`config.mk`:
```
export PLATFORM = ihp-sg13g2
export DESIGN_NAME = uart_tx_arbiter
export DESIGN_NICKNAME = d
export VERILOG_FILES = /design/src/rtl/uart_arb_pkg.sv /design/src/rtl/uart_tx_arbiter_rr_pick.sv /design/src/rtl/uart_tx_arbiter.sv
export SDC_FILE = /design/constraint.sdc
export NUM_CORES = 1
export LEC_CHECK = 0
export CAP_MARGIN = 25
export CORE_ASPECT_RATIO = 0.7
export CORE_UTILIZATION = 55
export CTS_CLUSTER_SIZE = 4
export DETAILED_ROUTE_END_ITERATION = 10
export DONT_BUFFER_PORTS = 1
export PLACE_DENSITY = 0.73
export REMOVE_ABC_BUFFERS = 1
export SETUP_SLACK_MARGIN = 0.1
export SLEW_MARGIN = 20
export SYNTH_ARGS = -nofsm -noshare
export SYNTH_HDL_FRONTEND = slang
export SYNTH_HIERARCHICAL = 1
export SYNTH_SLANG_ARGS = --single-unit
```
`constraint.sdc`:
```
create_clock -name clk -period 1.9 [get_ports clk]
set_input_delay 0.57 -clock clk [delete_from_list [all_inputs] [get_ports clk]]
set_output_delay 0.57 -clock clk [all_outputs]
set_load 0.05 [all_outputs]
```
`src/rtl/uart_arb_pkg.sv`:
```
// Shared types and defaults for the uart_tx request arbiter.
// Optional build macro: UART_ARB_FIXED_PRIO_EN (see uart_tx_arbiter).
package uart_arb_pkg;

  typedef enum logic [1:0] {
    IDLE      = 2'd0,
    LAUNCH    = 2'd1,
    WAIT_BUSY = 2'd2,
    WAIT_DONE = 2'd3
  } arb_state_e;

  localparam int N_REQ_DEF     = 4;
  localparam int MAX_BURST_DEF = 16;

  function automatic logic [2:0] oh_idx(input logic [7:0] oh);
    logic [2:0] r;
    r = '0;
    for (int i = 0; i < 8; i++) begin
      if (oh[i]) r = 3'(i);
    end
    return r;
  endfunction

endpackage

```
`src/rtl/uart_tx_arbiter_rr_pick.sv`:
```
// Combinational rotating-priority picker: first set bit at or above ptr_i,
// wrapping. Pointer is driven to zero by the top for fixed priority.
module rr_pick
  import uart_arb_pkg::*;
#(
  parameter int N  = N_REQ_DEF,
  parameter int PW = $clog2(N_REQ_DEF)
) (
  input  logic [N-1:0]  req_i,
  input  logic [PW-1:0] ptr_i,
  output logic [N-1:0]  win_o,
  output logic          valid_o
);

  int j;

  always_comb begin
    win_o   = '0;
    valid_o = 1'b0;
    j       = 0;
    for (int k = 0; k < N; k++) begin
      j = int'(ptr_i) + k;
      if (j >= N) j = j - N;
      if (!valid_o && req_i[j]) begin
        win_o[j] = 1'b1;
        valid_o  = 1'b1;
      end
    end
  end

endmodule

```
`src/rtl/uart_tx_arbiter.sv`:
```
// Shares one uart_tx among N_REQ byte requesters with burst lock.
// UART_ARB_FIXED_PRIO_EN: lowest index wins instead of round-robin.
module uart_tx_arbiter
  import uart_arb_pkg::*;
#(
  parameter int N_REQ     = N_REQ_DEF,
  parameter int MAX_BURST = MAX_BURST_DEF
) (
  input  logic               clk,
  input  logic               reset,
  input  logic [N_REQ-1:0]   req,
  input  logic [N_REQ-1:0]   req_last,
  input  logic [N_REQ*8-1:0] req_data,
  output logic [N_REQ-1:0]   req_ack,
  output logic [N_REQ-1:0]   grant,
  output logic               uart_start,
  output logic [7:0]         uart_data,
  input  logic               uart_busy,
  output logic               arb_busy
);

  localparam int IW = $clog2(N_REQ);

  arb_state_e       state_q;
  logic [N_REQ-1:0] grant_q;
  logic [N_REQ-1:0] ack_q;
  logic             start_q;
  logic [7:0]       data_q;
  logic             last_q;
  logic [7:0]       cnt_q;
  logic [IW-1:0]    own_q;

  logic [N_REQ-1:0] win;
  logic             win_vld;
  logic [IW-1:0]    win_idx;
  logic [IW-1:0]    pick_ptr;
  logic             more;

`ifdef UART_ARB_FIXED_PRIO_EN
  assign pick_ptr = '0;
`else
  logic [IW-1:0] ptr_q;
  assign pick_ptr = ptr_q;
`endif

  rr_pick #(
    .N  (N_REQ),
    .PW (IW)
  ) u_pick (
    .req_i   (req),
    .ptr_i   (pick_ptr),
    .win_o   (win),
    .valid_o (win_vld)
  );

  assign win_idx = IW'(oh_idx(8'(win)));

  // Keep the lock only while the owner still offers a non-final byte.
  assign more = !last_q && req[own_q]
             && (cnt_q < 8'(MAX_BURST));

  always_ff @(posedge clk or posedge reset) begin
    if (reset) begin
      state_q <= IDLE;
      grant_q <= '0;
      ack_q   <= '0;
      start_q <= 1'b0;
      data_q  <= 8'h00;
      last_q  <= 1'b0;
      cnt_q   <= 8'd0;
      own_q   <= '0;
`ifndef UART_ARB_FIXED_PRIO_EN
      ptr_q   <= '0;
`endif
    end else begin
      ack_q   <= '0;
      start_q <= 1'b0;
      unique case (state_q)
        IDLE: begin
          if (win_vld) begin
            grant_q <= win;
            ack_q   <= win;
            data_q  <= req_data[8*win_idx +: 8];
            last_q  <= req_last[win_idx];
            cnt_q   <= 8'd1;
            own_q   <= win_idx;
            state_q <= LAUNCH;
          end
        end
        LAUNCH: begin
          start_q <= 1'b1;
          state_q <= WAIT_BUSY;
        end
        WAIT_BUSY: begin
          if (uart_busy) state_q <= WAIT_DONE;
        end
        WAIT_DONE: begin
          if (!uart_busy) begin
            if (more) begin
              ack_q   <= N_REQ'(1) << own_q;
              data_q  <= req_data[8*own_q +: 8];
              last_q  <= req_last[own_q];
              cnt_q   <= cnt_q + 8'd1;
              state_q <= LAUNCH;
            end else begin
              grant_q <= '0;
`ifndef UART_ARB_FIXED_PRIO_EN
              ptr_q   <= (own_q == IW'(N_REQ - 1))
                       ? '0 : own_q + 1'b1;
`endif
              state_q <= IDLE;
            end
          end
        end
        default: state_q <= IDLE;
      endcase
    end
  end

  assign req_ack    = ack_q;
  assign grant      = grant_q;
  assign uart_start = start_q;
  assign uart_data  = data_q;
  assign arb_busy   = (state_q != IDLE);

endmodule
```
==> out/metrics.cfg, run 1 <==
[timing]
setup_viol = 0
clock.fmax_mhz = 659
slew_viol_final = 0
fin_crit_sh_pct = 79.9
worstMarginPinSlew_ns = 0.372
relSlewSlack_pct = 85.2
final-hold-violation-count = 0
clock_skew_ns = 0.00673
layout_min_cycle_time_ns = 1.52
rsz0062_at_grt = no
totalNegativeSetupSlack_ns = 0
drv_fanout = 0

[status]
outcome = finished, final reports clean

[synthesis]
synth_warnings = 4
synth_seq_area_share_pct = 43.4
ys_ff_latch = 32
yosys.area.top_type_share_pct = 43.4
yosys-top-cells-area = dfrbpq_1 43%, o21ai_1 14%, mux4_1 11%, mux2_1 4.5%, nand2_1 4.4%
yosysTopAreaCell = dfrbpq_1
syn-instance-count = 220
syn_area_per_cell_um2 = 16.4
syn_area_um2 = 3610
synth_cell_types = 25

[finish]
syn_to_final_growth_pct = 4.97
finalNonFillerCells = 239
drive_gt1_share_pct = 7.11
mostFrequentLayoutCell = o21ai_1
final_cell_mix = 56 x o21ai_1, 32 x dfrbpq_1, 22 x nand2_1
final_nets = 284
final_cell_area_um2 = 3790
diodes = 0

[critical_path]
cp_data_required_time_ns = 2.00
crit_fanout = 8
startpoint_type = flip-flop
critical_path_class = flip-flop to flip-flop
cp.arrival_ns = 1.61
r2r_slack_ns = 0.38
setup.worst_path.end_class = flip-flop

[clock_network]
cts.path.max_buffers = 2
hold_buffers = 0
htreeDepth = 3
tritoncts = built
cts-root-buf = buf_4
clock_latency_ns = 0.22
cts_setup_buffers = 0
clk_pin_slew_ns = 0.04
clock-sinks = 32
cts_buffers = 9
cts.repair.resized = 0

[pwr]
power.leakage_nw = 174
power.density_nw_per_um2 = 770
p_int_mw = 1.88
switching_power_mw = 1.04
clkPwrFrac_pct = 11.2
pwr-share-comb_pct = 33.6
seqPwrFrac_pct = 55.2
p_sw_share_pct = 35.5
ir_worst_vdd_mv = 4.44

[die]
ioPinCount = 61
fp.dieArea_um2 = 13600
nWellTaps = 0
die_w_um = 132
core_um2 = 6200
num_rows = 17
start_util_pct = 58.3
die_height_um = 103

[run]
cap_violations = 0

[grt]
grt_max_degree = 9
grt_pass1_wl_um = 11500
grt_pass1_vias = 1671
grt.total_usage_pct = 7.74
antenna_found_initial = 0
globalRoute.totalOverflow = 0

[hold_path]
min_path_type = flip-flop to flip-flop

[placed_design]
place_inst = 230
place_area_um2 = 3660
gp_congestion = 0.562
port_buffers = 0
hpwl_um = 5940

[detailed_routing]
drt-total-wl_um = 7260
via_per_inst = 7.01
first_iter_violations = 63
route.vias.total = 1675
drc = 0
firstDrtPassIters = 4
wl_metal4_um = 317
wl_metal3_um = 3150
wl_per_cell_um = 30.4
ant_nets = 0
wl_metal2_um = 3790

-- worst paths after layout --
| path | start | endpoint | depth (start not counted) |
|---|---|---|---|
| setup / recovery | pick_ptr[1] | uart_data[0] | 10 |
| hold / removal | cnt_q[6] | cnt_q[6] | 1 |
| setup reg to reg | pick_ptr[1] | uart_data[0] | 10 |
| hold reg to reg | cnt_q[6] | cnt_q[6] | 1 |
| max in group asynchronous | reset | uart_data[5] | 3 |
| min in group asynchronous | reset | grant[0] | 1 |
-- registers in the layout, summed over array words and instances, names as in the netlist --
register / count
req_ack: 4
state_q: 2
cnt_q: 8
grant: 4
pick_ptr: 2
uart_start: 1
uart_data: 8
last_q: 1
own_q: 2
-- power by group through the flow --
stage	logic [mW]	clock network, mW	registers, mW
final	0.981	0.327	1.61
after global routing	1.09	0.358	1.64
after CTS	0.974	0.331	1.62
after detailed placement	0.970	0	1.63
after global placement	0.932	0	1.62
after floorplan	0.699	0	1.61
-- cell type report --
| cell class | instances | area [µm²] |
|---|---|---|
| inverters | 14 | 76.2 |
| repair buffers | 24 | 209 |
| multi-input cells | 160 | 1810 |
| clock buffers | 9 | 131 |
| flip-flops and latches | 32 | 1570 |
| fillers | 307 | 2410 |
-- Yosys cell counts --
master    count
a21o_1        1
o21ai_1      56
nor2_1        9
a21oi_2       1
nand2b_1     12
nor3_1        1
mux2_1        9
nand3_1       5
and3_2        1
xor2_1        1
buf_8         1
buf_1        10
inv_1        14
buf_2         2
xnor2_1       2
nand2_1      22
buf_16        1
dfrbpq_1     32
nor2b_1       4
a21oi_1      16
and4_2        1
nor4_1        1
and2_1        6
nor2_2        2
mux4_1       10
-- through the flow --
stage	util [%]	hold slack [ns]	power (mW)	setup WS, ns
2_1_floorplan	-	0.255	2.31	0.0267
3_3_place_gp	59.1	0.266	2.55	0.262
3_5_place_dp	59.1	0.268	2.60	0.185
4_1_cts	61.2	0.279	2.92	0.394
5_1_grt	61.2	0.284	3.08	0.269
6_report	61.2	0.277	2.92	0.382
-- worst max-delay path, cell delays in order, from the launching register on --
cell and delay [ns]:
dfrbpq_1 0.19, buf_1 0.14, a21oi_1 0.10, nor2_1 0.04
nor3_1 0.14, buf_1 0.24, mux2_1 0.22, o21ai_1 0.11
o21ai_1 0.08, o21ai_1 0.05, o21ai_1 0.07
-- per-layer routing --
metal	global-route usage [%]	part of all wire, %	vias to the layer above
Metal5	0	0	-
Metal4	0	4.4	0
Metal3	11.6	43	61
Metal2	20.5	52	770
Metal1	-	-	844
-- cells by family (layout without fill, tap and decap cells) --
group,after synthesis,count (layout),share of synthesized area (%)
XOR/XNOR,3,3,1.21
multiplexers,19,19,15.1
flip-flops,32,32,43.4
AND/OR/NAND/NOR,64,64,15.0
buffers and inverters,28,47,6.53
AO/OA/AOI/OAI,74,74,18.8
Note: power is estimated with default switching activity, not from simulation.
==> run 2, diff against run 1 <==
--- a/config.mk
+++ b/config.mk
@@ -11,7 +11,7 @@
 export CTS_CLUSTER_SIZE = 4
 export DETAILED_ROUTE_END_ITERATION = 10
 export DONT_BUFFER_PORTS = 1
-export PLACE_DENSITY = 0.73
+export PLACE_DENSITY = 0.76
 export REMOVE_ABC_BUFFERS = 1
 export SETUP_SLACK_MARGIN = 0.1
 export SLEW_MARGIN = 20
==> constraint.sdc (replaced) <==
create_clock -name clk -period 1.37 [get_ports clk]
set_input_delay 0.411 -clock clk [delete_from_list [all_inputs] [get_ports clk]]
set_output_delay 0.411 -clock clk [all_outputs]
set_load 0.05 [all_outputs]
==> run 2 against run 1 <==
Compared with the run above: non-clock buffer count up 22; final cell count up 9.2%; clock power up 34%; worst setup slack worse by 0.26 ns; flip-flop and latch count unchanged; total power up 44%; register-to-register slack worse by 0.26 ns; design area up 7.7%; die area unchanged; combinational power up 58%; core utilization up 4.7 points; via count down 0.54%; critical path type unchanged; highest routed layer unchanged.
==> out/metrics.cfg, run 2 (synthesis gave the netlist of run 1 again) <==
[timing]
relSlewSlack_pct = 90.2  ; +5.0 points
slew_viol_final = 0  ; unchanged
clock_skew_ns = 0.00321  ; -0.00352 ns
drv_fanout = 0  ; unchanged
final-hold-violation-count = 0  ; unchanged
worstMarginPinSlew_ns = 0.246  ; -0.126 ns
layout_min_cycle_time_ns = 1.25  ; -0.270 ns
setup_viol = 0  ; unchanged
rsz0062_at_grt = yes
clock.fmax_mhz = 801  ; +22%
fin_crit_sh_pct = 91.1  ; +11 points

[die]
ioPinCount = 61  ; unchanged
nWellTaps = 0  ; unchanged
die_w_um = 132  ; unchanged
core_um2 = 6200  ; unchanged
num_rows = 17  ; unchanged
die_height_um = 103  ; unchanged
start_util_pct = 58.3  ; unchanged
fp.dieArea_um2 = 13600  ; unchanged

[clock_network]
clock-sinks = 32  ; unchanged
cts-root-buf = buf_4
tritoncts = built
htreeDepth = 3  ; unchanged
hold_buffers = 0  ; unchanged
cts_buffers = 9  ; unchanged
clk_pin_slew_ns = 0.04  ; about the same
clock_latency_ns = 0.22  ; about the same
cts.path.max_buffers = 2  ; unchanged

[detailed_routing]
firstDrtPassIters = 4  ; unchanged
first_iter_violations = 78  ; +24%
drt-total-wl_um = 6900  ; -4.9%
wl_metal2_um = 3420  ; -9.8%
wl_metal3_um = 3380  ; +7.4%
drc = 0  ; unchanged
ant_nets = 0  ; unchanged
wl_metal4_um = 100  ; -68%
wl_per_cell_um = 26.4  ; -13%
route.vias.total = 1666  ; -0.54%
via_per_inst = 6.38  ; -8.9%

[critical_path]
path_cells = buf_8 -> nor2b_2 -> o21ai_1 -> a21oi_2 -> buf_8 -> buf_16 -> buf_1 -> nand2b_1 -> o21ai_1 -> o21ai_1 -> o21ai_1 -> o21ai_1
startpoint_type = flip-flop
critical_path.max_stage_delay_ns = 0.23  ; about the same
crit_fanout = 8  ; unchanged
critical_path_class = flip-flop to flip-flop
critPathSlowestCell = dfrbpq_2
setup.worst_path.end_class = flip-flop
cp_data_required_time_ns = 1.46  ; -0.54 ns
cp.arrival_ns = 1.34  ; -0.27 ns
cpMostUsedCell = o21ai_1

[grt]
grt.metal4_usage_pct = 0  ; unchanged
grt_use_metal2_pct = 16.9  ; -3.6 points
antenna_found_initial = 0  ; unchanged
globalRoute.totalOverflow = 0  ; unchanged
grt_pass1_vias = 1666  ; -0.30%
grt_pass1_wl_um = 10900  ; -5.4%
grt.total_usage_pct = 7.20  ; -0.54 points
grtUsagemetal3_pct = 12.4  ; +0.83 points
busiest_layer = Metal2
grt_max_degree = 9  ; unchanged

[status]
outcome = finished, final reports clean

[finish]
nFillCells = 319  ; +3.9%
syn_to_final_growth_pct = 13.1
drive_gt1_share_pct = 12.3  ; +5.1 points
diodes = 0  ; unchanged
final_nets = 306  ; +7.7%
mostFrequentLayoutCell = o21ai_1
final_cell_mix = 56 x o21ai_1, 33 x buf_1, 31 x dfrbpq_1
finalNonFillerCells = 261  ; +9.2%

[pwr]
power.leakage_nw = 154  ; -12%
power.density_nw_per_um2 = 1030  ; +34%
switching_power_mw = 1.44  ; +39%
clkPwrFrac_pct = 10.4  ; -0.8 points
seqPwrFrac_pct = 52.7  ; -2.5 points
pwr-share-comb_pct = 36.9  ; +3.3 points
p_sw_share_pct = 34.2  ; -1.3 points
ir_worst_vdd_mv = 8.58  ; +93%
total_power_mw = 4.21  ; +44%
p_int_mw = 2.77  ; +47%

[hold_path]
min_path_type = flip-flop to flip-flop

[placed_design]
place_inst = 246  ; +7.0%
gp_congestion = 0.517  ; -8.1%
hpwl_um = 5640  ; -5.1%
port_buffers = 0  ; unchanged

[run]
cap_violations = 0  ; unchanged

-- run 2: area by class of cell --
class / count / area [µm²] / share of cell area, %
timing repair buffer: 46 / 481 / 11.8
clock buffer: 9 / 131 / 3.20
inverter: 14 / 78.0 / 1.91
multi-input combinational: 160 / 1830 / 44.7
sequential: 32 / 1570 / 38.4
-- run 2: what timing repair did --
action,in CTS,in global routing
hold endpoints to repair,0,0
pin swaps,0,7
setup endpoints to repair,1,10
resized for setup,1,8
setup buffers,0,6
-- run 2: final timing paths --
kind	from	endpoint	slack (ns)	cells past startpoint
setup / recovery	pick_ptr[1]	uart_data[6]	0.12	12
hold / removal	cnt_q[5]	cnt_q[5]	0.28	1
setup reg to reg	pick_ptr[1]	uart_data[6]	0.12	12
hold reg to reg	cnt_q[5]	cnt_q[5]	0.28	1
max in group asynchronous	reset	pick_ptr[0]	0.60	2
min in group asynchronous	reset	req_ack[1]	0.48	1
-- run 2: layer usage --
layer	vias to the layer above	part of all wire [%]
Metal1	889	-
Metal2	759	50
Metal3	18	49
Metal4	0	1.4
Metal5	-	0
-- run 2: through the flow --
step                cell area (µm²)  setup WS [ns]  hold WS, ns  utilization (%)  setup TNS (ns)
finish                         4080          0.122        0.281             65.9               0
global route                   4080         0.0261        0.292             65.9               0
global placement               3840        -0.0243        0.264             62.0         -0.0876
detailed placement             3840        -0.0721        0.271             62.0          -0.194
floorplan                      3450         -0.344        0.255                -           -3.24
CTS                            3980          0.106        0.283             64.1               0
-- run 2: power groups by stage --
| stage | clock network [mW] | registers [mW] | logic (mW) |
|---|---|---|---|
| global placement | 0 | 2.23 | 1.44 |
| detailed placement | 0 | 2.24 | 1.46 |
| floorplan | 0 | 2.23 | 0.970 |
| CTS | 0.447 | 2.23 | 1.46 |
| finish | 0.439 | 2.22 | 1.55 |
| global route | 0.493 | 2.25 | 1.71 |
-- run 2: worst max-delay path, delay by kind of cell (launching register included) --
family	cells	cell delay, ns
buf+inv	4	0.34
flops	1	0.23
compound gates	6	0.48
simple gates	2	0.07
==> run 3, diff against run 2 <==
--- a/config.mk
+++ b/config.mk
@@ -5,13 +5,14 @@
 export SDC_FILE = /design/constraint.sdc
 export NUM_CORES = 1
 export LEC_CHECK = 0
+export ABC_AREA = 1
 export CAP_MARGIN = 25
 export CORE_ASPECT_RATIO = 0.7
-export CORE_UTILIZATION = 55
+export CORE_UTILIZATION = 58
 export CTS_CLUSTER_SIZE = 4
 export DETAILED_ROUTE_END_ITERATION = 10
 export DONT_BUFFER_PORTS = 1
-export PLACE_DENSITY = 0.76
+export PLACE_DENSITY = 0.78
 export REMOVE_ABC_BUFFERS = 1
 export SETUP_SLACK_MARGIN = 0.1
 export SLEW_MARGIN = 20
==> run 3 against run 2 <==
Compared with the run above: the flow now finishes with violations (negative setup slack); first-iteration DRC count increased by 110%; register-to-register slack lost 0.42 ns; clock skew grew 0.0051 ns; wire length up 65%; area after synthesis grew 31%; critical path type unchanged.
==> out/metrics.cfg, run 3 <==
[detailed_routing]
drt-total-wl_um = 11400  ; +65%
wl_metal3_um = 5450  ; +61%
firstDrtPassIters = 4  ; unchanged
wl_metal2_um = 5370  ; +57%
drc = 0  ; unchanged
ant_nets = 0  ; unchanged
via_per_inst = 5.76  ; -9.7%
first_iter_violations = 162  ; +110%
wl_per_cell_um = 22.5  ; -15%
route.vias.total = 2917  ; +75%
wl_metal4_um = 539  ; +440%

[clock_network]
htreeDepth = 3  ; unchanged
clock_latency_ns = 0.22  ; about the same
cts.path.max_buffers = 2  ; unchanged
hold_buffers = 0  ; unchanged
clk_pin_slew_ns = 0.04  ; about the same
cts-root-buf = buf_4
tritoncts = built
clock-sinks = 32  ; unchanged
cts_buffers = 9  ; unchanged

[die]
die_w_um = 143  ; +8.6%
die_height_um = 111  ; +7.7%
nWellTaps = 0  ; unchanged
start_util_pct = 61.5  ; +3.2 points
core_um2 = 7720  ; +25%
fp.dieArea_um2 = 15800  ; +17%
ioPinCount = 61  ; unchanged
num_rows = 19  ; +2

[critical_path]
cp_top_family = buffers and inverters
setup.worst_path.end_class = flip-flop
critical_path.max_stage_delay_ns = 0.20  ; -0.03 ns
crit_fanout = 4  ; -4
critPathSlowestCell = dfrbpq_2
path_buf_inv = 10  ; +6
startpoint_type = flip-flop
path_cells = buf_2 -> nor2_2 -> nor2_2 -> nand2_2 -> nand2_2 -> buf_1 -> buf_2 -> buf_2 -> buf_2 -> buf_2 -> buf_2 -> buf_2 -> buf_2 -> buf_2 -> nand3_1 -> nand2_1 -> nand2_2 -> nand2_2 -> nand2_2 -> o21ai_1
critical_path_class = flip-flop to flip-flop
cp_data_required_time_ns = 1.45  ; about the same
cp.arrival_ns = 1.75  ; +0.41 ns
cpMostUsedCell = buf_2

[synthesis]
yosys-top-cells-area = dfrbpq_1 33%, nand2_1 24%, inv_1 4.8%, nand2_2 4.8%, nor2_1 4.4%
syn_area_per_cell_um2 = 11.5  ; -30%
syn-instance-count = 413  ; +88%
synth_cell_types = 25  ; unchanged
yosys.area.top_type_share_pct = 33.0  ; -10 points
syn_area_um2 = 4750  ; +31%
ys_ff_latch = 32  ; unchanged
yosysMostFrequentCell = nand2_1
yosysTopAreaCell = dfrbpq_1
synth_seq_area_share_pct = 33.0  ; -10 points
synthTopCellsByCount = 154 x nand2_1, 42 x inv_1, 32 x dfrbpq_1
synth_ff_type = dfrbpq_1
synth_warnings = 4  ; unchanged

[status]
outcome = finished with violations
violations = negative setup slack

[grt]
antenna_found_initial = 0  ; unchanged
grt_pass1_vias = 2960  ; +78%
grt_pass1_wl_um = 17600  ; +61%
grt.total_usage_pct = 9.64  ; +2.4 points
globalRoute.totalOverflow = 0  ; unchanged
grt_max_degree = 9  ; unchanged

[finish]
diodes = 0  ; unchanged
final_nets = 551  ; +80%
drive_gt1_share_pct = 24.1  ; +12 points
syn_to_final_growth_pct = 22.2
mostFrequentLayoutCell = nand2_1
final_cell_mix = 131 x nand2_1, 57 x buf_1, 44 x nand2_2
finalNonFillerCells = 506  ; +94%
final_cell_area_um2 = 5800  ; +42%

[placed_design]
hpwl_um = 8520  ; +51%
port_buffers = 0  ; unchanged
gp_congestion = 0.552  ; +6.9%
place_inst = 472  ; +92%
place_area_um2 = 5220  ; +36%

[timing]
clock_skew_ns = 0.00832  ; +0.00511 ns
slew_viol_final = 0  ; unchanged
worstMarginPinSlew_ns = 0.252  ; +0.00602 ns
setup_viol = 15  ; +15
layout_min_cycle_time_ns = 1.67  ; +0.417 ns
final-hold-violation-count = 0  ; unchanged
rsz0062_at_grt = yes
fin_crit_sh_pct = 122  ; +30 points
clock.fmax_mhz = 600  ; -25%
drv_fanout = 0  ; unchanged
setup_ws_ns = -0.295  ; -0.417 ns
relSlewSlack_pct = 89.9  ; -0.24 points

[run]
cap_violations = 0  ; unchanged

[hold_path]
min_path_type = flip-flop to flip-flop

## run 3: cell types whose count changed in the layout (fill, tap and decap cells not counted), sizes merged, moves of 8 or more
cell | before | now
nand2 | 22 | 175
buf | 55 | 104
o21ai | 56 | 18
inv | 14 | 47
nor2 | 11 | 38
nand3 | 5 | 22
a22oi | 0 | 12
mux4 | 10 | 0
mux2 | 9 | 0
nand3b | 0 | 9
nor3 | 1 | 9
## run 3: path summary, 6_finish.rpt
check | startpoint | endpoint | slack, ns | cells after the start
setup / recovery | pick_ptr[0] | req_ack[0] | -0.30 | 20
hold / removal | cnt_q[5] | cnt_q[5] | 0.28 | 2
setup reg to reg | pick_ptr[0] | req_ack[0] | -0.30 | 20
hold reg to reg | cnt_q[5] | cnt_q[5] | 0.28 | 2
max in group asynchronous | reset | grant[3] | 0.60 | 2
min in group asynchronous | reset | uart_data[4] | 0.48 | 1
## run 3: final cells by class
cell class	count	area [µm²]
fill	371	1920
timing repair buffer	95	973
sequential	32	1570
inverter	47	276
multi-input combinational	323	2850
clock buffer	9	131
## run 3: stage by stage
| stage | worst slack [ns] | hold WS (ns) | TNS [ns] | utilization [%] |
|---|---|---|---|---|
| 6_report | -0.295 | 0.276 | -3.11 | 75.1 |
| 5_1_grt | -0.422 | 0.291 | -5.57 | 75.1 |
| 4_1_cts | -0.194 | 0.278 | -1.96 | 73.4 |
| 3_5_place_dp | -0.353 | 0.268 | -4.05 | 67.6 |
| 3_3_place_gp | -0.284 | 0.265 | -3.23 | 67.6 |
| 2_1_floorplan | -0.529 | 0.254 | -5.23 | - |
## run 3: cells by family (layout without fill, tap and decap cells)
family          after synthesis  count (layout)  share of synthesized area [%]
compound gates               47              47                           9.43
simple gates                273             273                           47.3
buf+inv                      58             151                           9.36
flops                        32              32                           33.0
xor+xnor                      3               3                          0.917
## run 3: timing repair
action | 4_1_cts | 5_1_grt
setup buffers | 24 | 1
pin swaps | 11 | 22
resized for setup | 31 | 33
setup endpoints to repair | 25 | 31
## run 3: worst min-delay path: cells and delay by family, from the launching register on
kind / cells / cell delay, ns
buf+inv: 1 / 0.04
flops: 1 / 0.17
simple gates: 1 / 0.04
## run 3: routing by layer
metal | up-vias | track usage, % | share of wire, %
Metal1 | 1511 | - | -
Metal4 | 0 | 0.201 | 4.7
Metal3 | 114 | 17.2 | 48
Metal5 | - | 0 | 0
Metal2 | 1292 | 21.6 | 47
Power of run 3 is left out: the tool's default activity adds up to more than one toggle a clock period on the data nets, which glitch-free logic cannot reach.
